===== src/rtl/edge_event_capture_if.sv =====
// Bundles the per-channel level inputs, mode/clear controls and event flags.
// The master side drives levels and controls; the slave side is the capture block.
interface edge_event_capture_if #(
   parameter int WIDTH = 4
);

   logic [WIDTH-1:0]   sig_in;
   logic [2*WIDTH-1:0] mode;
   logic [WIDTH-1:0]   clr;
   logic [WIDTH-1:0]   rise;
   logic [WIDTH-1:0]   fall;
   logic [WIDTH-1:0]   pending;
   logic [WIDTH-1:0]   overflow;
   logic               irq;

   modport master (
      output sig_in, mode, clr,
      input  rise, fall, pending, overflow, irq
   );

   modport slave (
      input  sig_in, mode, clr,
      output rise, fall, pending, overflow, irq
   );

endinterface


===== src/rtl/edge_event_capture.sv =====
// Multi-channel edge event capture.
// Each channel synchronises an asynchronous level, debounces it with a
// hold-time filter, emits rise/fall pulses on accepted transitions and
// latches mode-selected events into sticky pending/overflow flags.
module edge_event_capture #(
   parameter int WIDTH       = 4,
   parameter int SYNC_STAGES = 2,
   parameter int FILTER_LEN  = 4
) (
   input  logic                 clk,
   input  logic                 rst,
   edge_event_capture_if.slave  bus
);

   localparam int             CNT_W    = $clog2(FILTER_LEN + 1);
   localparam logic [CNT_W-1:0] CNT_LAST = CNT_W'(FILTER_LEN - 1);

   logic [WIDTH-1:0] rise_v;
   logic [WIDTH-1:0] fall_v;
   logic [WIDTH-1:0] pend_v;
   logic [WIDTH-1:0] ovf_v;

   for (genvar i = 0; i < WIDTH; i++) begin : g_chan
      logic [SYNC_STAGES-1:0] sync_q;
      logic [CNT_W-1:0]       cnt_q;
      logic                   filt_q;
      logic                   rise_q;
      logic                   fall_q;
      logic                   pend_q;
      logic                   ovf_q;
      logic                   s;
      logic                   accept;
      logic                   event_en;

      // Synchroniser chain: bring the asynchronous level into the clk domain.
      always_ff @(posedge clk) begin
         // NOTE: all state uses non-blocking assignment so every flop samples
         // the pre-edge value of its neighbours, giving a true shift chain.
         if (rst) sync_q <= '0;
         else     sync_q <= {sync_q[SYNC_STAGES-2:0], bus.sig_in[i]};
      end

      assign s        = sync_q[SYNC_STAGES-1];
      assign accept   = (s != filt_q) && (cnt_q == CNT_LAST);
      assign event_en = (rise_q && bus.mode[2*i]) || (fall_q && bus.mode[2*i+1]);

      // Hold-time filter: a new level is accepted only after FILTER_LEN
      // consecutive cycles of disagreement; the edge pulses are registered
      // alongside the accepted level so they line up with its change.
      always_ff @(posedge clk) begin
         if (rst) begin
            cnt_q  <= '0;
            filt_q <= 1'b0;
            rise_q <= 1'b0;
            fall_q <= 1'b0;
         end else if (s == filt_q) begin
            cnt_q  <= '0;
            rise_q <= 1'b0;
            fall_q <= 1'b0;
         end else if (accept) begin
            cnt_q  <= '0;
            filt_q <= s;
            rise_q <= s;
            fall_q <= ~s;
         end else begin
            cnt_q  <= cnt_q + CNT_W'(1);
            rise_q <= 1'b0;
            fall_q <= 1'b0;
         end
      end

      // Sticky flags: a new event beats a clear for pending, while a clear
      // in the same cycle still drops any prior overflow.
      always_ff @(posedge clk) begin
         if (rst) begin
            pend_q <= 1'b0;
            ovf_q  <= 1'b0;
         end else if (event_en) begin
            pend_q <= 1'b1;
            ovf_q  <= bus.clr[i] ? 1'b0 : (ovf_q | pend_q);
         end else if (bus.clr[i]) begin
            pend_q <= 1'b0;
            ovf_q  <= 1'b0;
         end
      end

      assign rise_v[i] = rise_q;
      assign fall_v[i] = fall_q;
      assign pend_v[i] = pend_q;
      assign ovf_v[i]  = ovf_q;
   end

   assign bus.rise     = rise_v;
   assign bus.fall     = fall_v;
   assign bus.pending  = pend_v;
   assign bus.overflow = ovf_v;
   assign bus.irq      = |pend_v;

endmodule

===== src/flat_wrapper.sv =====
// flat-port wrapper written by rule: the top's interface ports become plain ports
module edge_event_capture_flat 
#(
   parameter int WIDTH       = 4,
   parameter int SYNC_STAGES = 2,
   parameter int FILTER_LEN  = 4
)
  (clk, rst, bus_sig_in, bus_mode, bus_clr, bus_rise, bus_fall, bus_pending, bus_overflow, bus_irq);
  edge_event_capture_if #(.WIDTH(WIDTH)) bus_i ();
  input  logic clk;
  input  logic rst;
  input wire logic [$bits(bus_i.sig_in)-1:0] bus_sig_in;
  input wire logic [$bits(bus_i.mode)-1:0] bus_mode;
  input wire logic [$bits(bus_i.clr)-1:0] bus_clr;
  output wire logic [$bits(bus_i.rise)-1:0] bus_rise;
  output wire logic [$bits(bus_i.fall)-1:0] bus_fall;
  output wire logic [$bits(bus_i.pending)-1:0] bus_pending;
  output wire logic [$bits(bus_i.overflow)-1:0] bus_overflow;
  output wire logic [$bits(bus_i.irq)-1:0] bus_irq;
  assign bus_i.sig_in = bus_sig_in;
  assign bus_i.mode = bus_mode;
  assign bus_i.clr = bus_clr;
  assign bus_rise = bus_i.rise;
  assign bus_fall = bus_i.fall;
  assign bus_pending = bus_i.pending;
  assign bus_overflow = bus_i.overflow;
  assign bus_irq = bus_i.irq;
  edge_event_capture #(.WIDTH(WIDTH), .SYNC_STAGES(SYNC_STAGES), .FILTER_LEN(FILTER_LEN)) u_core (.clk(clk), .rst(rst), .bus(bus_i));
endmodule

===== config.mk =====
export PLATFORM = ihp-sg13g2
export DESIGN_NAME = edge_event_capture_flat
export DESIGN_NICKNAME = d
export VERILOG_FILES = /design/src/rtl/edge_event_capture_if.sv /design/src/rtl/edge_event_capture.sv /design/src/flat_wrapper.sv
export SDC_FILE = /design/constraint.sdc
export NUM_CORES = 1
export LEC_CHECK = 0
export BUFFER_PORTS_ARGS = -buffer_cell sg13g2_buf_1
export CORE_MARGIN = 20
export CORE_UTILIZATION = 50
export CTS_BUF_LIST = sg13g2_buf_4
export CTS_CLUSTER_SIZE = 5
export DETAILED_ROUTE_END_ITERATION = 7
export PLACE_DENSITY = 0.79
export SLEW_MARGIN = 20
export SYNTH_ARGS = -nofsm -noshare
export SYNTH_HDL_FRONTEND = slang
export SYNTH_SLANG_ARGS = --single-unit

===== constraint.sdc =====
create_clock -name clk -period 0.8 [get_ports clk]
set_clock_uncertainty 0.05 [all_clocks]
set_input_delay 0.12 -clock clk [delete_from_list [all_inputs] [get_ports clk]]
set_output_delay 0.12 -clock clk [all_outputs]
set_load 0.005 [all_outputs]

==> results of run 1 <==
[power by group through the flow]
stage               clock network [uW]  registers, uW  logic (uW)
floorplan                            0           2760        59.3
global placement                     0           2760        97.2
detailed placement                   0           2760         100
CTS                                844           2730         110
global route                       922           2730         135
finish                             820           2740         120
[final timing paths]
kind                                                 start                          to  slack [ns]  cells past startpoint
worst max-delay path               u_core.g_chan[2].pend_q                     bus_irq       -0.05                      2
worst min-delay path                            bus_clr[2]     u_core.g_chan[2].pend_q        0.07                      3
worst max register to register   u_core.g_chan[0].cnt_q[2]     u_core.g_chan[0].filt_q        0.04                      3
worst min register to register  u_core.g_chan[1].sync_q[0]  u_core.g_chan[1].sync_q[1]        0.21                      1
[critical path, delay by kind of cell (launching register included)]
kind / cells / cell delay [ns]
buf+inv: 1 / 0.08
flops: 1 / 0.18
simple gates: 1 / 0.20
[registers in the layout (all words and copies together), names as in the netlist]
register	flops
u_core.g_chan.sync_q	8
u_core.g_chan.filt_q	4
u_core.g_chan.pend_q	4
u_core.g_chan.rise_q	4
u_core.g_chan.fall_q	4
u_core.g_chan.ovf_q	4
u_core.g_chan.cnt_q	12
[routing by layer]
layer   up-vias  routed length (um)
Metal1      642                   -
Metal2      501                2550
Metal3        8                2010
Metal4        0                  29
Metal5        -                   0
[kinds of logic (layout without fill, tap and decap cells)]
kind of cell           count (synthesis)  count (layout)  synth area share
multiplexers                           4               4            0.0242
buffers and inverters                 19              64            0.0497
AND/OR/NAND/NOR                       65              65             0.199
AO/OA/AOI/OAI                         16              16            0.0509
other                                  1              40           0.00242
flip-flops                            40              40             0.655
XOR/XNOR                               4               4            0.0194
[layout make-up]
type / count / area share
Tie cell: 40 / 0.0768
Sequential cell: 40 / 0.523
Multi-Input combinational cell: 89 / 0.240
Timing Repair Buffer: 55 / 0.126
Clock buffer: 9 / 0.0346
[repair_timing]
action,in CTS,in global routing
gates cloned,0,0
hold buffers,3,1
resized for setup,4,11
endpoints found under the setup margin,1,13
pin swaps,1,5
endpoints found under the hold margin,3,1
setup buffers,2,4
[metrics by stage]
stage / worst slack (ns) / hold WS, ns / cell area [um^2] / utilization / TNS [ns]
floorplan: 0.0662 / 0.160 / 3280 / - / 0
global placement: 0.0356 / 0.199 / 3490 / 0.633 / 0
detailed placement: -0.00222 / 0.198 / 3490 / 0.633 / -0.00222
CTS: -0.0588 / 0.00506 / 3690 / 0.670 / -0.0588
global route: -0.0975 / 0.0710 / 3780 / 0.685 / -0.105
finish: -0.0516 / 0.0670 / 3780 / 0.685 / -0.0516
[cells in the final DEF, fill, tap and decap left out]
cell / count
sg13g2_buf_1: 45
sg13g2_tiehi: 40
sg13g2_dfrbpq_1: 31
sg13g2_nor2b_1: 15
sg13g2_nand2b_1: 12
sg13g2_nand2_1: 12
sg13g2_buf_4: 9
sg13g2_dfrbpq_2: 9
sg13g2_nor3_1: 7
sg13g2_a21oi_1: 5
sg13g2_xor2_1: 4
sg13g2_and2_1: 4
sg13g2_nand3b_1: 4
sg13g2_mux2_1: 4
sg13g2_and3_1: 4
sg13g2_a22oi_1: 4
sg13g2_nor2_1: 4
sg13g2_o21ai_1: 4
sg13g2_dlygate4sd3_1: 4
sg13g2_buf_2: 4
sg13g2_a21oi_2: 3
sg13g2_buf_8: 2
sg13g2_or4_1: 1
sg13g2_nor3_2: 1
sg13g2_nor2b_2: 1
==> reports/qor.yml, run 1 <==
run:
  total_of_max_cap_violations: 0
routing:
  firstDrtPassIters: 4
  routed_wire_length_per_instance_um: 19.7
  drt.antenna.violating_nets: 0
  drt_drc_violations_left: 0
  first_iter_violations: 110
  route.vias.total: 1151
  routed_wl_mm: 4.60
  avgViaCountPerCell: 4.94
floorplan:
  placementRows: 19
  core_area_mm2: 0.00552
  start_util: 0.543
  num_io_pins: 35
  taps: 0
  fp.dieArea_mm2: 0.0138
  die_h_um: 117
  die-width_um: 117
critical_path:
  worstSetupStartpointType: "register"
  slowest_stage: "sg13g2_or4_1"
  timing_worst_setup_path_type: "register to primary output"
  critical_path.cell_chain: "or4_1 > buf_2"
  slowest_cell_delay_on_critical_path_ns: 0.20
  worst-path-max-fanout: 2
  arrival_ns: 0.68
  cp-end-kind: "primary output"
  critPathRequiredTime_ns: 0.63
timing:
  timing.final.hold_violations: 0
  smallest_setup_slack_after_layout_ns: -0.0516
  setup_violations: 1
  final-max-slew-violation-count: 0
  timing_worst_slew_pin_value_ns: 0.156
  max_clock_freq_mhz: 1170
  finalCriticalPeriod_ns: 0.852
  period_share: 1.06
  slew_headroom: 0.938
  grt_setup_unrepaired: "true"
  number_of_max_fanout_violations_in_the_final_report: 0
run_status:
  failed_checks: "negative setup slack"
  run_status: "complete, but fails checks"
global_routing:
  grt.busiest_layer: "Metal2"
  grt_util_metal3: 0.0745
  grt_util_metal2: 0.126
  grt_use_metal4: 0
  grt.total_usage: 0.0486
  initial_antenna_violation_count: 0
  grt_first_pass_wirelength_mm: 7.47
  first_global_vias: 1269
  grt_start_max_net_pins: 9
  overflow: 0
cts:
  cts_made_buffers: 9
  clkSinkCount: 40
  clock_path_buffers: 2
  insertion_delay_ns: 0.22
  clock-root-buffer: "sg13g2_buf_4"
  tritoncts: "built"
  htreeDepth: 3
  clk_transition_reported_paths_ns: 0.04
synthesis:
  synth.yosys.warnings: 1
  syn-mean-instance-area_um2: 20.1
  synth_top_area_frac: 0.655
  syn_area_mm2: 0.00299
  synth_flop_cell: "sg13g2_dfrbpq_1"
  top_area_cells_in_the_synthesized_netlist: "sg13g2_dfrbpq_1 (65%), sg13g2_nor2b_1 (4.8%), sg13g2_buf_1 (3.9%)"
  netlist_instances: 149
  yosys.cell_types.count: 19
  yosysMostFrequentCell: "sg13g2_dfrbpq_1"
  register_area_share_after_synthesis: 0.655
  post-synth-top-area-cell: "sg13g2_dfrbpq_1"
  synth_commonest_cells: "sg13g2_dfrbpq_1 (40), sg13g2_buf_1 (16), sg13g2_nor2b_1 (16), sg13g2_nand2_1 (12), sg13g2_nand2b_1 (12)"
  synth.ff_latch_count: 40
pwr:
  overall_power_uw: 3680
  p_int_uw: 3200
  clkPwrFrac: 0.223
  swShare: 0.130
  p_comb_frac: 0.033
  net-switching-power_uw: 477
  power_leakage_uw: 0.129
  seq_power_share: 0.744
  cellPowerDensity_mw_per_mm2: 973
  max-vdd-ir-drop_v: 0.0154
final_layout:
  number_of_inserted_filler_cells_in_the_final_layout: 256
  nNetsFinal: 253
  growth_of_design_area_from_synthesis_to_finish_pct: 26.2
  layoutNonFillerInstCount: 233
  multi_input_comb_area_um2: 905
  final_antenna_diode_count: 0
  post_route_cells_drive_above_1_share: 0.124
  regArea_mm2: 0.00198
placement:
  place_congestion: 0.552
  placedCellCount: 214
  dp_hpwl_mm: 3.56
  port_buffers: 34
hold_path:
  hold_class: "input pin to register"
Note: power is estimated with default switching activity, not from simulation.
==> run 2: changes to the inputs <==
- MAX_ROUTING_LAYER: unset -> Metal4
==> run 2 against run 1 <==
- the flow still finishes with violations (negative setup slack)
- first-iteration DRC count shrank 19%
- cell area stayed put
- die area did not move
- routed wire length rose by 0.24%
- total power barely moved
- largest power group unchanged
- setup slack gained 0.0014 ns
==> reports/qor.yml, run 2 (same netlist as run 1, synthesis figures left out) <==
run_status:
  run_status: "complete, but fails checks"  # unchanged
  failed_checks: "negative setup slack"  # unchanged
hold_path:
  hold_class: "input pin to register"  # unchanged
  timing.hold.worst_path_depth: 3  # unchanged
pwr:
  power_leakage_uw: 0.129  # unchanged
  overall_power_uw: 3670  # was 3680 uW
  max-vdd-ir-drop_v: 0.0154  # about the same
  cellPowerDensity_mw_per_mm2: 972  # was 973 mW/mm^2
final_layout:
  layout.cells.most_common: "sg13g2_buf_1"  # unchanged
  largest_register_ff_count: 12  # unchanged
  layoutNonFillerInstCount: 233  # unchanged
  number_of_inserted_filler_cells_in_the_final_layout: 256  # unchanged
  growth_of_design_area_from_synthesis_to_finish_pct: 26.2  # unchanged
  post_route_cells_drive_above_1_share: 0.124  # unchanged
  multi_input_comb_area_um2: 905  # unchanged
  layout_common_cells: "sg13g2_buf_1 (45), sg13g2_tiehi (40), sg13g2_dfrbpq_1 (31)"  # unchanged
  largest-register: "u_core.g_chan.cnt_q"  # unchanged
  regArea_mm2: 0.00198  # unchanged
  final_antenna_diode_count: 0  # unchanged
  nNetsFinal: 253  # unchanged
  layout_top_registers: "u_core.g_chan.cnt_q x12, u_core.g_chan.sync_q x8"  # unchanged
routing:
  metal3RoutedLength_mm: 2.02  # was 2.01 mm
  firstDrtPassIters: 4  # unchanged
  first_iter_violations: 89  # was 110
  routed_wl_mm: 4.61  # was 4.60 mm
  avgViaCountPerCell: 4.99  # was 4.94
  drt.antenna.violating_nets: 0  # unchanged
  route.metal4.wl_um: 53  # was 29 um
  route.vias.total: 1163  # was 1151
  metal2_length_mm: 2.53  # was 2.55 mm
  routed_wire_length_per_instance_um: 19.8  # was 19.7 um
  drt_drc_violations_left: 0  # unchanged
cts:
  insertion_delay_ns: 0.21  # was 0.22 ns
  htreeDepth: 3  # unchanged
  clock-root-buffer: "sg13g2_buf_4"  # unchanged
  clock_path_buffers: 2  # unchanged
  clk_transition_reported_paths_ns: 0.04  # about the same
  cts_made_buffers: 9  # unchanged
  tritoncts: "built"  # unchanged
  clkSinkCount: 40  # unchanged
timing:
  number_of_max_fanout_violations_in_the_final_report: 0  # unchanged
  setup_violations: 1  # unchanged
  timing.final.hold_violations: 0  # unchanged
  final-max-slew-violation-count: 0  # unchanged
  finalCriticalPeriod_ns: 0.850  # was 0.852 ns
  timing_worst_slew_pin_value_ns: 0.159  # was 0.156 ns
  max_clock_freq_mhz: 1180  # was 1170 MHz
  smallest_setup_slack_after_layout_ns: -0.0502  # was -0.0516 ns
  grt_setup_unrepaired: "true"  # unchanged
  slew_headroom: 0.936  # was 0.938
  period_share: 1.06  # about the same
global_routing:
  grt_first_pass_wirelength_mm: 7.47  # about the same
  grt_util_metal3: 0.0755  # was 0.0745
  grt.busiest_layer: "Metal2"  # unchanged
  grt_use_metal4: 0  # unchanged
  initial_antenna_violation_count: 0  # unchanged
  first_global_vias: 1279  # was 1269
  overflow: 0  # unchanged
  grt.total_usage: 0.0676  # was 0.0486
  grt_start_max_net_pins: 9  # unchanged
  grt_util_metal2: 0.125  # was 0.126
placement:
  place_congestion: 0.690  # was 0.552
  placedCellCount: 214  # unchanged
  dp_hpwl_mm: 3.56  # unchanged
  port_buffers: 34  # unchanged
floorplan:
  fp.dieArea_mm2: 0.0138  # unchanged
  core_area_mm2: 0.00552  # unchanged
  die-width_um: 117  # unchanged
  taps: 0  # unchanged
  placementRows: 19  # unchanged
  die_h_um: 117  # unchanged
  start_util: 0.543  # unchanged
  num_io_pins: 35  # unchanged
critical_path:
  timing_worst_setup_path_type: "register to primary output"  # unchanged
  worstSetupStartpointType: "register"  # unchanged
  arrival_ns: 0.68  # about the same
  critPathRequiredTime_ns: 0.63  # about the same
  worstRegToRegCells: 3  # unchanged
  worst-path-max-fanout: 2  # unchanged
  cp-end-kind: "primary output"  # unchanged
run:
  total_of_max_cap_violations: 0  # unchanged
-- run 2: where the power goes --
part / internal (uW) / total [uW] / switching [uW]
combinational: 58.8 / 120 / 61.3
clock: 412 / 818 / 406
sequential: 2730 / 2740 / 7.59
-- run 2: final cells by class --
class                      count  area share
sequential                    40       0.523
timing repair buffer          55       0.126
tie                           40      0.0768
clock buffer                   9      0.0346
multi-input combinational     89       0.240
-- run 2: repair_timing --
action,in CTS,in global routing
hold endpoints to repair,3,1
setup endpoints to repair,1,13
hold buffers,3,1
pin swaps,1,5
setup buffers,2,4
gates cloned,0,0
resized for setup,4,11
-- run 2: final timing paths --
kind | start | end | slack (ns)
worst min register to register | u_core.g_chan[1].sync_q[0] | u_core.g_chan[1].sync_q[1] | 0.21
worst max-delay path | u_core.g_chan[2].pend_q | bus_irq | -0.05
worst max register to register | u_core.g_chan[0].cnt_q[2] | u_core.g_chan[0].filt_q | 0.04
worst min-delay path | bus_clr[2] | u_core.g_chan[2].pend_q | 0.07
-- run 2: stage by stage --
step                      instance area, um^2  setup TNS (ns)  hold WS (ns)  setup slack, ns  utilization
after detailed placement                 3490        -0.00222         0.198         -0.00222        0.633
after global routing                     3780          -0.106        0.0705          -0.0980        0.685
after global placement                   3490               0         0.199           0.0356        0.633
after floorplan                          3280               0         0.160           0.0662            -
final                                    3780         -0.0502        0.0700          -0.0502        0.685
after CTS                                3690         -0.0588       0.00506          -0.0588        0.670
-- run 2: worst max-delay path, stage by stage (launching register included) --
cell and delay, ns:
sg13g2_dfrbpq_2 0.18, sg13g2_or4_1 0.20, sg13g2_buf_2 0.08
-- run 2: layer usage --
layer | up-vias | share of wire
Metal4 | 0 | 0.012
Metal2 | 509 | 0.55
Metal5 | - | 0
Metal1 | 642 | -
Metal3 | 12 | 0.44
